===== config.mk =====
export PLATFORM = asap7
export DESIGN_NAME = deinterleave_block_output
export DESIGN_NICKNAME = d
export VERILOG_FILES = /design/src/rtl/deinterleave_block_output.sv
export SDC_FILE = /design/constraint.sdc
export NUM_CORES = 1
export LEC_CHECK = 0
export BUFFER_PORTS_ARGS = -buffer_cell BUFx2_ASAP7_75t_R
export CAP_MARGIN = 20
export CORE_MARGIN = 1
export CORE_UTILIZATION = 45
export CORNER = TC
export DETAILED_ROUTE_END_ITERATION = 12
export PLACE_DENSITY = 0.65
export SLEW_MARGIN = 30
export SYNTH_ARGS = -nofsm -noshare
export SYNTH_HDL_FRONTEND = slang
export SYNTH_SLANG_ARGS = --single-unit

===== constraint.sdc =====
# times in ps, capacitances in fF
create_clock -name clk -period 340 [get_ports clk]
set_input_delay 17 -clock clk [delete_from_list [all_inputs] [get_ports clk]]
set_output_delay 17 -clock clk [all_outputs]
set_load 2 [all_outputs]

===== src/rtl/deinterleave_block_output.sv =====
// deinterleave_block_output
//   Reassembles blocks of N samples that arrive interleaved sample-by-sample
//   over IIR slots, then streams each completed block out contiguously, in
//   completion order, over a valid/ready handshake.
//
// Ports
//   clk, reset              clock, synchronous active-high reset
//   in_valid                sample present this cycle
//   in_block_start          sample is element 0 of a new block
//   in_slot                 slot tag of the sample
//   data_in                 sample value
//   out_ready               consumer accepts data_out this cycle
//   out_valid               data_out holds a valid sample
//   block_start/block_end   data_out is element 0 / element N-1
//   data_out                sample value
//   out_index               element index of data_out (optional)
//   error                   sticky protocol error, cleared only by reset
//
// Optional feature: define DEINTERLEAVE_OUT_INDEX_EN to add out_index.
module deinterleave_block_output #(
  parameter int BITS = 8,
  parameter int IIR  = 3,
  parameter int N    = 10
) (
  input  logic                   clk,
  input  logic                   reset,
  input  logic                   in_valid,
  input  logic                   in_block_start,
  input  logic [$clog2(IIR)-1:0] in_slot,
  input  logic [BITS-1:0]        data_in,
  input  logic                   out_ready,
  output logic                   out_valid,
  output logic                   block_start,
  output logic                   block_end,
  output logic [BITS-1:0]        data_out,
`ifdef DEINTERLEAVE_OUT_INDEX_EN
  output logic [$clog2(N)-1:0]   out_index,
`endif
  output logic                   error
);
  localparam int SW  = $clog2(IIR);
  localparam int IW  = $clog2(N);
  localparam int CW  = $clog2(N) + 1;
  localparam int FCW = $clog2(IIR + 1);
  localparam logic [CW-1:0] N_CNT    = CW'(N);
  localparam logic [IW-1:0] LAST     = IW'(N - 1);
  localparam logic [SW-1:0] SLOT_MAX = SW'(IIR - 1);

  typedef enum logic [1:0] {S_IDLE, S_FILL, S_DONE, S_READ} slot_st_e;
  typedef enum logic {R_IDLE, R_READ} rd_st_e;

  logic [BITS-1:0] mem_q [IIR][N];
  slot_st_e        slot_st_q [IIR];
  logic [CW-1:0]   wcnt_q [IIR];

  // completion FIFO of slot ids
  logic [SW-1:0]   fifo_q [IIR];
  logic [SW-1:0]   wptr_q, rptr_q;
  logic [FCW-1:0]  fcnt_q;

  rd_st_e          rd_st_q, rd_st_d;
  logic [SW-1:0]   cur_q, cur_d;
  logic [IW-1:0]   idx_q, idx_d;
  logic            ov_q, ov_d, bs_q, bs_d, be_q, be_d, err_q;
  logic [BITS-1:0] dout_q, dout_d;

  function automatic logic [SW-1:0] nxt(input logic [SW-1:0] p);
    return (p == SLOT_MAX) ? '0 : p + 1'b1;
  endfunction

  // ---------------- input side decode ----------------
  logic          wr_en, st_wr, push, err_set;
  logic [IW-1:0] wr_addr;
  logic [CW-1:0] cnt_new, wc_inc;
  slot_st_e      st_new;

  always_comb begin
    wr_en   = 1'b0;
    st_wr   = 1'b0;
    push    = 1'b0;
    err_set = 1'b0;
    wr_addr = '0;
    cnt_new = '0;
    st_new  = S_IDLE;
    wc_inc  = '0;
    if (in_valid) begin
      if (in_slot > SLOT_MAX) begin
        err_set = 1'b1;           // nonexistent slot: drop
      end else begin
        wc_inc = wcnt_q[in_slot] + 1'b1;
        case (slot_st_q[in_slot])
          S_IDLE: begin
            if (in_block_start) begin
              wr_en = 1'b1; st_wr = 1'b1; cnt_new = CW'(1); st_new = S_FILL;
            end else begin
              err_set = 1'b1;
            end
          end
          S_FILL: begin
            wr_en = 1'b1;
            st_wr = 1'b1;
            if (in_block_start) begin
              // restart: partial block is overwritten from element 0
              cnt_new = CW'(1); st_new = S_FILL; err_set = 1'b1;
            end else begin
              wr_addr = wcnt_q[in_slot][IW-1:0];
              cnt_new = wc_inc;
              push    = (wc_inc == N_CNT);
              st_new  = push ? S_DONE : S_FILL;
            end
          end
          default: err_set = 1'b1;  // DONE / READING: slot busy, drop
        endcase
      end
    end
  end

  always_ff @(posedge clk) begin
    if (wr_en) mem_q[in_slot][wr_addr] <= data_in;
  end

  // ---------------- reader FSM ----------------
  logic          fifo_ne, pop, rel;
  logic [SW-1:0] head;
  logic [IW-1:0] idx_inc;

  assign fifo_ne = (fcnt_q != '0);
  assign head    = fifo_q[rptr_q];
  assign idx_inc = idx_q + 1'b1;

  always_comb begin
    rd_st_d = rd_st_q;
    cur_d   = cur_q;
    idx_d   = idx_q;
    ov_d    = ov_q;
    bs_d    = bs_q;
    be_d    = be_q;
    dout_d  = dout_q;
    pop     = 1'b0;
    rel     = 1'b0;
    case (rd_st_q)
      R_IDLE: begin
        if (fifo_ne) pop = 1'b1;
      end
      R_READ: begin
        if (ov_q && out_ready) begin
          if (idx_q == LAST) begin
            rel = 1'b1;
            if (fifo_ne) begin
              pop = 1'b1;           // back-to-back block, no bubble
            end else begin
              rd_st_d = R_IDLE;
              ov_d = 1'b0; bs_d = 1'b0; be_d = 1'b0;
              idx_d = '0; dout_d = '0;
            end
          end else begin
            idx_d  = idx_inc;
            dout_d = mem_q[cur_q][idx_inc];
            bs_d   = 1'b0;
            be_d   = (idx_inc == LAST);
          end
        end
      end
      default: rd_st_d = R_IDLE;
    endcase
    if (pop) begin
      rd_st_d = R_READ;
      cur_d   = head;
      idx_d   = '0;
      dout_d  = mem_q[head][0];
      ov_d    = 1'b1;
      bs_d    = 1'b1;
      be_d    = 1'b0;
    end
  end

  // Slot-state writers never collide: input only changes IDLE/FILLING slots,
  // pop only DONE slots, release only the READING slot.
  always_ff @(posedge clk) begin
    if (reset) begin
      rd_st_q <= R_IDLE;
      cur_q   <= '0;
      idx_q   <= '0;
      ov_q    <= 1'b0;
      bs_q    <= 1'b0;
      be_q    <= 1'b0;
      dout_q  <= '0;
      err_q   <= 1'b0;
      wptr_q  <= '0;
      rptr_q  <= '0;
      fcnt_q  <= '0;
      for (int i = 0; i < IIR; i++) begin
        slot_st_q[i] <= S_IDLE;
        wcnt_q[i]    <= '0;
        fifo_q[i]    <= '0;
      end
    end else begin
      rd_st_q <= rd_st_d;
      cur_q   <= cur_d;
      idx_q   <= idx_d;
      ov_q    <= ov_d;
      bs_q    <= bs_d;
      be_q    <= be_d;
      dout_q  <= dout_d;
      if (st_wr) begin
        slot_st_q[in_slot] <= st_new;
        wcnt_q[in_slot]    <= cnt_new;
      end
      if (push) begin
        fifo_q[wptr_q] <= in_slot;
        wptr_q         <= nxt(wptr_q);
      end
      if (pop) begin
        slot_st_q[head] <= S_READ;
        rptr_q          <= nxt(rptr_q);
      end
      if (rel) slot_st_q[cur_q] <= S_IDLE;
      fcnt_q <= fcnt_q + FCW'(push) - FCW'(pop);
      if (err_set) err_q <= 1'b1;
    end
  end

  assign out_valid   = ov_q;
  assign block_start = bs_q;
  assign block_end   = be_q;
  assign data_out    = dout_q;
  assign error       = err_q;
`ifdef DEINTERLEAVE_OUT_INDEX_EN
  assign out_index   = idx_q;
`endif

endmodule

==> run summary, run 1 <==
The run finished, with violations left. The final reports fail on negative hold slack. The largest vdd supply drop is 8.261 mV.

The clock root buffer is BUFx8_ASAP7_75t_R. Counting flops and latches in the post-synthesis netlist gives 299. The count of clock tree sinks is 299. The sequential group share of total power came out at 48.6%.

The total overflow reported by the global router came out at 0. The element type at the critical path end is a flip-flop. The sequential standard cell area is 87.23 um2. The critical path in this run is classified as flip-flop to flip-flop. The count of buffers added on input and output ports is 26. The filler cell count came out at 2317. Setup repair after global routing left no endpoint under its margin. The starting DRC count in detailed routing is 401. The number of top-level design ports is 27. The synthesis-to-finish area growth is 5.446%. In this run the critical register-to-register path is captured at data_out[5]. The final critical-path setup slack came out at 1.431 ps.

The count of endpoints failing hold in the final timing report came out at 1. The via count of the first global-routing pass came out at 13030. The critical path goes through BUFx10 > NAND2x2 > OA22x2 > AOI22x1 > OR4x1 > AO33x2 > OA21x2. The delay of the slowest cell on the worst path came out at 63 ps.

The async set or reset register ratio after synthesis is 0%. Excluding fillers, the count of instances in the completed layout stands at 1851. For this design, the slowest cell found on the critical path is DFFHQNx2_ASAP7_75t_R. The via total after detailed routing came out at 14830. Combinational logic is responsible for 20.3% of the overall power. Based on the critical path, the design can be clocked at up to 2954 MHz. The data arrival time of the critical path is 420 ps. The synthesized design spends more area on one cell type than any other, namely DFFHQNx1_ASAP7_75t_R.

The area of the core region is 472.4 um2. The sequential share of the synthesized area is 40.36%. The mean area per synthesized cell came out at 0.1279 um2. The slack of the worst reg-to-reg path came out at 1 ps. The clock passes through at most 3 buffers. The post-place setup slack came out at -5.370 ps.

In this run, distinct cell masters in the synthesized netlist total 40. After detailed placement, the design holds a cell count of 1806. The clock transition at the registers of the reported paths came out at 18 ps. The netlist area before placement came out at 216.0 um2. The starting utilization of the core area came out at 45.73%. The final setup violation count came out at 0.

The final total negative setup slack is 0 ps. The placement row count is 80. The estimated wirelength of the detail-placed design is 3.332 mm. In the post-synthesis netlist, the biggest area contributors are DFFHQNx1_ASAP7_75t_R (40%), AO21x1_ASAP7_75t_R (9.4%), OA21x2_ASAP7_75t_R (7.8%), NAND2x1_ASAP7_75t_R (7.3%), NOR2x1_ASAP7_75t_R (6.0%). The overall routed net length came out at 4.795 mm. STA classifies the critical path startpoint as a flip-flop. The overall power after layout is 2.614 mW. The actual slew at the worst max-slew pin came out at 157.4 ps. STA puts the critical path data required time at 421 ps.

The number of maximum-capacitance violations came out at 0. The number of warning messages in the yosys log is 2. The top cell types in the final layout, fill and taps aside, are DFFHQNx1_ASAP7_75t_R (296), AO21x1_ASAP7_75t_R (231), NAND2x1_ASAP7_75t_R (180). The worst max-slew margin expressed relative to the limit is 50.82%.

The diode insertion count for antenna repair came out at 0. The reported leakage power is 241.2 nW. The area of the multi-input gates is 112.3 um2. The latest clock arrival within the worst-skew pair came out at 89 ps. The clock skew is 9.112 ps.

The worst hold margin is -0.9524 ps. The first global-routing pass estimated 7.249 mm of wire. Counting instances, the worst hold path has a depth of 2. The TritonCTS clock tree is done. The depth of the worst register-to-register path came out at 7. The net load switching power is 711.3 uW. The horizontal extent of the die is 23.91 um. The cell count after synthesis is 1689. In the routed layout, each cell is associated on average with a via count of 8.011. The clock buffer count from CTS is 18. The worst hold path begins at data_in[5]. In the global route stage, overall resource usage came out at 9.998%. For this run, the detailed router's first-pass iteration total came to 5.

The switching fraction of total power is 27.21%. The total power divided by cell area is 11480 mW/mm2. The largest fanout on the critical path came out at 45.

The net count after synthesis came out at 1704. The worst path uses 99.58% of the clock period. The number of remaining DRC errors is 0. In this run the worst hold path is classified as primary input to flip-flop. The routability-driven placement congestion ratio came out at 0.6144. The end point of the most critical hold path is mem_q[2][5]. The most used flip-flop cell after synthesis is DFFHQNx1_ASAP7_75t_R. The pin count of the biggest net entering global routing came out at 50. The share of cells above drive strength 1 is 31.28%. The startpoint identified for the worst register-to-register timing path is idx_q[0]. The count of antenna-violating nets left after detailed routing is 0. The clock period minus worst slack is 338.6 ps. The area enclosed by the die boundary is 571.7 um2. The number of pins with negative max-slew slack in the final report came out at 0. Leaving out fill and tap cells, the most frequent cell in the layout is DFFHQNx1_ASAP7_75t_R.

The routed length per placed instance came out at 2.590 um. The fraction of post-synthesis cell area in the top cell type by area is 40.36%. The internal power came out at 1.903 mW. In this run the vertical extent of the chip is 23.91 um. The clock network power share came out at 31.0%.

The number of nets in the layout came out at 1696. CTS built an H-tree with a depth of 1.
## through the flow
stage               utilization (%)  instance area (um2)
detailed placement            46.31                218.7
floorplan                         -                216.0
global route                  48.22                227.8
CTS                           48.09                227.2
global placement              46.31                218.7
finish                        48.22                227.8
## synthesized netlist by cell type (7+ instances only)
cell	count
AND2x2_ASAP7_75t_R	75
NAND2x1_ASAP7_75t_R	181
OAI22x1_ASAP7_75t_R	8
INVx1_ASAP7_75t_R	98
AOI211x1_ASAP7_75t_R	9
BUFx2_ASAP7_75t_R	93
AOI22x1_ASAP7_75t_R	7
AND3x1_ASAP7_75t_R	27
OR2x2_ASAP7_75t_R	26
OA21x2_ASAP7_75t_R	166
DFFHQNx1_ASAP7_75t_R	299
AO221x1_ASAP7_75t_R	16
AO32x1_ASAP7_75t_R	7
OA211x2_ASAP7_75t_R	80
AO21x1_ASAP7_75t_R	232
AND4x1_ASAP7_75t_R	29
OR3x1_ASAP7_75t_R	46
NOR2x1_ASAP7_75t_R	148
BUFx3_ASAP7_75t_R	30
XNOR2x2_ASAP7_75t_R	8
OAI21x1_ASAP7_75t_R	40
BUFx6f_ASAP7_75t_R	13
OR4x1_ASAP7_75t_R	14
## worst max-delay path, delay by kind of cell, from the launching register on
family | cells | cell delay [ps]
AND/OR/NAND/NOR | 2 | 98
buffers and inverters | 1 | 32
AO/OA/AOI/OAI | 4 | 116
flip-flops | 1 | 63
## final cells by class
cell class	count	share of cell area [%]
Sequential cell	299	38.29
Timing Repair Buffer	115	5.095
Tap cell	160	2.048
Multi-Input combinational cell	1147	49.31
Clock inverter	3	0.2176
Inverter	100	1.946
Clock buffer	27	3.091
## registers in the layout (all words and copies together), names as in the netlist, named ones only
register     flops
out_valid        1
data_out         8
block_start      1
fifo_q           8
rptr_q           2
idx_q            4
slot_st_q        7
error            1
block_end        1
wptr_q           2
cur_q            2
rd_st_q          1
fcnt_q           2
mem_q          240
wcnt_q          15
## metal layers
layer	wire [um]	global-route usage (%)
M2	2004	25.43
M3	2296	20.22
M4	420	1.668
M5	71	1.269
M6	2	0
M7	0	0
## how the worst max path moves through the flow
stage | start | end | slack [ps] | cells past startpoint
after floorplan | slot_st_q[1][1] | mem_q[0][54] | 8 | 9
after global routing | idx_q[0] | data_out[5] | 0.009 | 8
after CTS | idx_q[0] | data_out[5] | -5 | 7
final | idx_q[0] | data_out[5] | 1 | 7
after global placement | idx_q[0] | data_out[5] | -3 | 7
after detailed placement | in_slot[0] | mem_q[1][23] | -5 | 8
## repair_timing
item | CTS | global route
setup buffers | 0 | 3
endpoints found under the setup margin | 6 | 49
hold endpoints to repair | 22 | 0
resized for setup | 0 | 10
pin swaps | 0 | 5
hold buffers | 12 | 0
gates cloned | 0 | 0
## power by group through the flow
stage          clock network [mW]  logic [mW]  registers [mW]
2_1_floorplan                   0       0.443            1.29
3_3_place_gp                    0       0.519            1.31
3_5_place_dp                    0       0.522            1.31
4_1_cts                     0.818       0.528            1.27
5_1_grt                     0.847       0.555            1.27
6_report                    0.811       0.532            1.27
## kinds of logic after synthesis
| logic type | share of synthesized area (%) |
|---|---|
| xor+xnor | 0.5939 |
| simple gates | 22.97 |
| compound gates | 28.29 |
| flops | 40.36 |
| buf+inv | 7.788 |
Power figures use the tool's default switching activity.
==> inputs of run 2 (changes only) <==
Settings changed: SETUP_SLACK_MARGIN set to 40.0.
==> run 2 against run 1 <==
  * Non-clock buffer count up 76
  * Critical path depth is 1 higher
  * The flow now finishes without violations
  * Critical endpoint is now mem_q[0][55]
  * Cell count rose by 4.3%
  * Global-route usage is 0.40 points higher
  * Wire length grew 9.5%
  * Register-to-register slack better by 8 ps
  * Flip-flop and latch count is the same
  * Critical path type unchanged
  * Sequential power about the same
==> run summary, run 2 (synthesis results as in run 1) <==
Result of the run: complete, no violations (was finished, violations left). The reported leakage power is 283.5 nW (was 241.2 nW). The total power divided by cell area was 10810 mW/mm2 (was 11480 mW/mm2). The number of flip-flops in the largest register was 240 (unchanged). The number of remaining DRC errors was 0 (unchanged).

The launch instance of the worst register-to-register path is slot_st_q[3][0] (was idx_q[0]). The actual slew at the worst max-slew pin is 154.4 ps (was 157.4 ps). The starting DRC count in detailed routing came out at 387 (was 401).

The critical path data required time came to 411 ps (was 421 ps). The total track usage came out at 10.40% (was 9.998%). The final standard cell count with taps included and fillers excluded was 1931 (was 1851). The period utilization is 97.32% (was 99.58%). Largest registers ranked by flip-flop count: mem_q (240), wcnt_q (15) (unchanged). The count of clock tree sinks is 299 (unchanged).

The final setup violation count came out at 0 (unchanged). The count of endpoints failing hold in the final timing report was 0 (was 1). The average via count per standard cell was 8.112 (was 8.011). The post-placement cell count is 1814 (was 1806). The final non-filler cell area is 246.3 um2 (was 227.8 um2). The via count of the first global-routing pass came out at 13220 (was 13030). The clock skew came to 10.22 ps (was 9.112 ps). The worst max-slew margin expressed relative to the limit is 51.75% (was 50.82%).

The top achievable clock speed is 3022 MHz (was 2954 MHz). The startpoint kind of the worst setup timing path is a flip-flop (unchanged). Most used cells in the layout excluding fill and tap cells: DFFHQNx1_ASAP7_75t_R (295), AO21x1_ASAP7_75t_R (229), OA21x2_ASAP7_75t_R (166) (was DFFHQNx1_ASAP7_75t_R (296), AO21x1_ASAP7_75t_R (231), NAND2x1_ASAP7_75t_R (180)).

The kind of critical path is flip-flop to flip-flop (unchanged). RSZ-0062 raised after global routing: yes (was no). The placement row count came out at 80 (unchanged).

The number of H-tree levels is 1 (unchanged). The worst hold-check path type is primary input to flip-flop (unchanged). The count of TritonRoute iterations in the first routing pass is 4 (was 5). The starting utilization of the core area came out at 45.73% (unchanged).

The TritonCTS clock tree is done (unchanged). The global-route wire length before repair came out at 7.495 mm (was 7.249 mm). The final total negative setup slack came out at 0 ps (unchanged).

The clock root buffer is BUFx8_ASAP7_75t_R (unchanged). The number of top-level design ports was 27 (unchanged). The number of buffers added on ports came to 26 (unchanged). The clock transition at the registers of the reported paths is 17 ps (was 18 ps). The latest clock arrival within the worst-skew pair is 91 ps (was 89 ps). The overall routed net length is 5.249 mm (was 4.795 mm). The area of the core region is 472.4 um2 (unchanged).

The startpoint of the most critical setup path is slot_st_q[3][0] (was idx_q[0]). The horizontal extent of the die is 23.91 um (unchanged). The estimated wirelength of the detail-placed design came out at 3.361 mm (was 3.332 mm). The slowest library cell on the worst path is DFFHQNx1_ASAP7_75t_R (was DFFHQNx2_ASAP7_75t_R). The share of cells above drive strength 1 came out at 41.05% (was 31.28%). The largest fanout on the critical path was 8 (was 45). The number of pins with negative max-slew slack in the final report came out at 0 (unchanged). Among the stages of the critical path, the cell type that occurs most often is OA211x2_ASAP7_75t_R. The routability-driven placement congestion ratio came out at 0.5857 (was 0.6144). The maximum clock path buffer count was 3 (unchanged). The commonest non-fill, non-tap cell in the layout was DFFHQNx1_ASAP7_75t_R (unchanged).

The delay of the slowest cell on the worst path came out at 62 ps (was 63 ps). The area enclosed by the die boundary was 571.7 um2 (unchanged). The routed length per placed instance is 2.718 um (was 2.590 um). The number of nets in the layout came out at 1774 (was 1696). The element type at the critical path end was a flip-flop (unchanged).

The register containing the most flip-flops in the final layout is mem_q (unchanged). The via total after detailed routing came out at 15660 (was 14830). The synthesis-to-finish area growth is 14.03% (was 5.446%). Ordered list of cells on the worst path: NAND2x1 > OA211x2 > OR2x6 > OA211x2 > OR4x1 > BUFx6f > NAND2x2 > OA21x2 (was BUFx10 > NAND2x2 > OA22x2 > AOI22x1 > OR4x1 > AO33x2 > OA21x2). The clock period minus worst slack is 330.9 ps (was 338.6 ps). The largest vdd supply drop is 8.489 mV (was 8.261 mV). The placed cell area is 220.4 um2 (was 218.7 um2).

The count of antenna-violating nets left after detailed routing is 0 (unchanged). The clock buffer count from CTS is 18 (unchanged). The pin count of the biggest net entering global routing came out at 31 (was 50).

The start point of the worst hold path is data_in[3] (was data_in[5]). The total overflow reported by the global router was 0 (unchanged). The data arrival time of the critical path is 402 ps (was 420 ps). The number of maximum-capacitance violations is 0 (unchanged). The floorplan die height is 23.91 um (unchanged). The diode insertion count for antenna repair came to 0 (unchanged).
[run 2: changes by cell type in the layout (fill, tap and decap cells not counted), moves of 8 or more]
cell / previous run / this run
AND3x4_ASAP7_75t_R: 0 / 9
NAND2x1_ASAP7_75t_R: 180 / 145
NOR2x1_ASAP7_75t_R: 147 / 87
NOR2x2_ASAP7_75t_R: 2 / 62
AND2x2_ASAP7_75t_R: 73 / 65
BUFx12f_ASAP7_75t_R: 0 / 16
BUFx3_ASAP7_75t_R: 44 / 71
AND2x4_ASAP7_75t_R: 2 / 10
AND3x1_ASAP7_75t_R: 27 / 17
NAND2x2_ASAP7_75t_R: 1 / 36
BUFx4f_ASAP7_75t_R: 1 / 15
BUFx6f_ASAP7_75t_R: 30 / 51
[run 2: worst paths after layout]
check,cells past startpoint,slack [ps],to
max,8,9,mem_q[0][55]
min,2,4,mem_q[0][11]
max reg2reg,8,9,mem_q[0][55]
min reg2reg,2,63,mem_q[0][50]
[run 2: worst max-delay path: cells and delay by family (launching register included)]
family,cells,cell delay [ps]
buffers and inverters,1,29
DFF,1,62
AOI/OAI and AO/OA,3,110
and+or+nand+nor,4,106
[run 2: per-stage QoR]
stage | setup WS (ps) | hold WS, ps | total power, mW | util (%)
5_1_grt | 4.198 | 0.3499 | 2.721 | 52.15
4_1_cts | 14.33 | 0.9953 | 2.643 | 50.10
3_3_place_gp | 5.344 | 47.26 | 1.826 | 46.66
6_report | 9.100 | 4.071 | 2.664 | 52.15
2_1_floorplan | 24.40 | 35.73 | 1.733 | -
3_5_place_dp | 1.014 | 47.36 | 1.828 | 46.66
[run 2: per-layer routing]
layer | routed length, um | vias to the layer above | global-route usage, % | share of wire (%)
M1 | - | 5902 | - | -
M2 | 2102 | 8830 | 26.13 | 40
M3 | 2640 | 871 | 21.51 | 50
M4 | 434 | 61 | 1.409 | 8.3
M5 | 72 | 0 | 1.354 | 1.4
M6 | 0 | 0 | 0 | 0
M7 | 0 | - | 0 | 0
[run 2: layout make-up]
cell class              instances  area [um2]
clock buffers                  29       7.275
clock inverters                 3      0.2479
fillers                      2326       226.0
inverters                     100       4.520
multi-input cells            1149       120.2
flip-flops and latches        299       87.26
well taps                     160       4.666
repair buffers                191       22.13
[run 2: repair_timing]
action | CTS | global route
cloned | 12 | 12
endpoints found under the setup margin | 215 | 273
setup buffers | 35 | 13
gates resized for setup | 78 | 135
endpoints found under the hold margin | 27 | 2
pin swaps | 41 | 31
hold buffers | 12 | 1
[run 2: where the power goes]
group	internal, mW	total (mW)	switching (mW)
registers	1.19	1.28	0.0816
logic	0.296	0.568	0.271
clock network	0.446	0.821	0.375
==> inputs of run 3 (changes only) <==
Settings changed: PLACE_DENSITY 0.65 to 0.68.
==> run 3 against run 2 <==
  * Sequential share of layout area about the same
  * Final area about the same
  * Cell count down 0.57%
  * Core utilization about the same
==> run summary, run 3 (synthesis results as in run 1) <==
The post-place setup slack came out at 3.490 ps (was 1.014 ps). The number of H-tree levels is 1 (unchanged). The horizontal extent of the die was 23.91 um (unchanged). The synthesis-to-finish area growth came out at 14.14% (was 14.03%). The final critical-path setup slack is 8.944 ps (was 9.100 ps). The clock buffer count from CTS came out at 18 (unchanged). RSZ-0062 raised after global routing: yes (unchanged). The via total after detailed routing came out at 15700 (was 15660). The commonest non-fill, non-tap cell in the layout is DFFHQNx1_ASAP7_75t_R (unchanged).

The total track usage is 10.76% (was 10.40%). The diode insertion count for antenna repair came out at 0 (unchanged). The latest clock arrival within the worst-skew pair came out at 90 ps (was 91 ps). The number of pins with negative max-slew slack in the final report is 0 (unchanged).

The final non-filler cell area is 246.6 um2 (was 246.3 um2). Ordered list of cells on the worst path: NAND2x1 > OA211x2 > OR2x2 > OR4x2 > OR3x1 > BUFx6f > NAND2x2 > OA21x2 (was NAND2x1 > OA211x2 > OR2x6 > OA211x2 > OR4x1 > BUFx6f > NAND2x2 > OA21x2). The starting utilization of the core area came out at 45.73% (unchanged).

The final total negative setup slack came out at 0 ps (unchanged). The area of the core region came out at 472.4 um2 (unchanged). The maximum clock path buffer count was 3 (unchanged). The area enclosed by the die boundary came to 571.7 um2 (unchanged). The average via count per standard cell is 8.179 (was 8.112).

The critical path data required time is 411 ps (about the same). The global-route wire length before repair was 7.706 mm (was 7.495 mm). The overall power after layout is 2.672 mW (was 2.664 mW). The slowest library cell on the worst path is DFFHQNx1_ASAP7_75t_R (unchanged). The number of remaining DRC errors is 0 (unchanged). The worst hold margin was 1.466 ps (was 4.071 ps).

Largest registers ranked by flip-flop count: mem_q (240), wcnt_q (15) (unchanged). The count of endpoints failing hold in the final timing report was 0 (unchanged). The placement row count was 80 (unchanged).

The placed cell area is 219.3 um2 (was 220.4 um2). The routability-driven placement congestion ratio is 0.6061 (was 0.5857). The top achievable clock speed is 3021 MHz (was 3022 MHz). The starting DRC count in detailed routing is 328 (was 387).

The filler cell count is 2256 (was 2326). The worst max-slew margin expressed relative to the limit came to 49.21% (was 51.75%). The dominant delay contributor by cell family on the critical path is simple AND/OR/NAND/NOR gates (was compound AO/OA/AOI/OAI gates).

The number of maximum-capacitance violations came out at 0 (unchanged). The register containing the most flip-flops in the final layout is mem_q (unchanged). The number of flip-flops in the largest register came out at 240 (unchanged). The period utilization is 97.37% (was 97.32%). The estimated wirelength of the detail-placed design was 3.330 mm (was 3.361 mm). The kind of critical path is flip-flop to flip-flop (unchanged). The total overflow reported by the global router was 0 (unchanged). The final setup violation count came to 0 (unchanged). The number of top-level design ports is 27 (unchanged). The reported leakage power was 282.7 nW (was 283.5 nW).

The delay of the slowest cell on the worst path came out at 60 ps (was 62 ps). The data arrival time of the critical path is 402 ps (about the same). The routed length per placed instance came to 2.780 um (was 2.718 um). The share of cells above drive strength 1 was 42.05% (was 41.05%). The sequential standard cell area came out at 87.26 um2 (unchanged).

The element type at the critical path end is a flip-flop (unchanged). The floorplan die height is 23.91 um (unchanged). The largest vdd supply drop came to 8.835 mV (was 8.489 mV). The startpoint kind of the worst setup timing path is a flip-flop (unchanged). The total power divided by cell area came out at 10840 mW/mm2 (was 10810 mW/mm2). The largest fanout on the critical path came out at 16 (was 8). The clock root buffer is BUFx8_ASAP7_75t_R (unchanged). The worst hold-check path type is primary input to flip-flop (unchanged).

The clock period minus worst slack came to 331.1 ps (was 330.9 ps). The overall routed net length is 5.338 mm (was 5.249 mm). The count of clock tree sinks came to 299 (unchanged).

The via count of the first global-routing pass is 13650 (was 13220). The core occupancy in the finished layout is 52.20% (was 52.15%). The final standard cell count with taps included and fillers excluded came to 1920 (was 1931). Result of the run: complete, no violations (unchanged).

The clock transition at the registers of the reported paths was 18 ps (was 17 ps). The pin count of the biggest net entering global routing is 36 (was 31). The count of TritonRoute iterations in the first routing pass came to 4 (unchanged).

The count of antenna-violating nets left after detailed routing is 0 (unchanged). The TritonCTS clock tree is done (unchanged). The actual slew at the worst max-slew pin came out at 162.5 ps (was 154.4 ps). The number of buffers added on ports is 26 (unchanged).

The post-placement cell count came out at 1803 (was 1814). Most used cells in the layout excluding fill and tap cells: DFFHQNx1_ASAP7_75t_R (295), AO21x1_ASAP7_75t_R (228), OA21x2_ASAP7_75t_R (166) (was DFFHQNx1_ASAP7_75t_R (295), AO21x1_ASAP7_75t_R (229), OA21x2_ASAP7_75t_R (166)). The number of buffers and inverters on the critical path was 1 (unchanged). The clock skew is 9.721 ps (was 10.22 ps). The area of the multi-input gates came out at 121.5 um2 (was 120.2 um2).

The number of nets in the layout was 1763 (was 1774).
[run 3: cell type report]
type                       count  share of cell area (%)
multi-input combinational   1151                   49.28
sequential                   299                   35.39
timing repair buffer         178                   8.527
clock buffer                  29                   2.844
tap                          160                   1.892
inverter                     100                   1.839
clock inverter                 3                  0.2306
[run 3: timing repair]
item / in CTS / in global routing
hold endpoints to repair: 16 / 0
gates cloned: 17 / 10
setup endpoints to repair: 196 / 267
gates resized for setup: 125 / 112
setup buffers: 33 / 17
pin swaps: 41 / 45
hold buffers: 8 / 0
[run 3: layer usage]
| layer | GRT usage [%] | wire (um) |
|---|---|---|
| M4 | 2.257 | 561 |
| M2 | 25.58 | 1975 |
| M5 | 1.524 | 119 |
| M7 | 0 | 0 |
| M6 | 0 | 3 |
| M3 | 22.74 | 2678 |
[run 3: path summary, 6_finish.rpt]
| path | start | to | slack [ps] | depth (start not counted) |
|---|---|---|---|---|
| max | wcnt_q[1][3] | mem_q[2][29] | 9 | 8 |
| max reg2reg | wcnt_q[1][3] | mem_q[2][29] | 9 | 8 |
| min reg2reg | mem_q[0][23] | mem_q[0][23] | 65 | 2 |
| min | data_in[3] | mem_q[0][59] | 1 | 2 |
[run 3: power by group]
| group | leakage, nW | internal [mW] | switching [mW] |
|---|---|---|---|
| Combinational | 207 | 0.302 | 0.279 |
| Sequential | 64.9 | 1.19 | 0.0865 |
| Clock | 11.2 | 0.430 | 0.380 |
| Total | 283 | 1.93 | 0.745 |
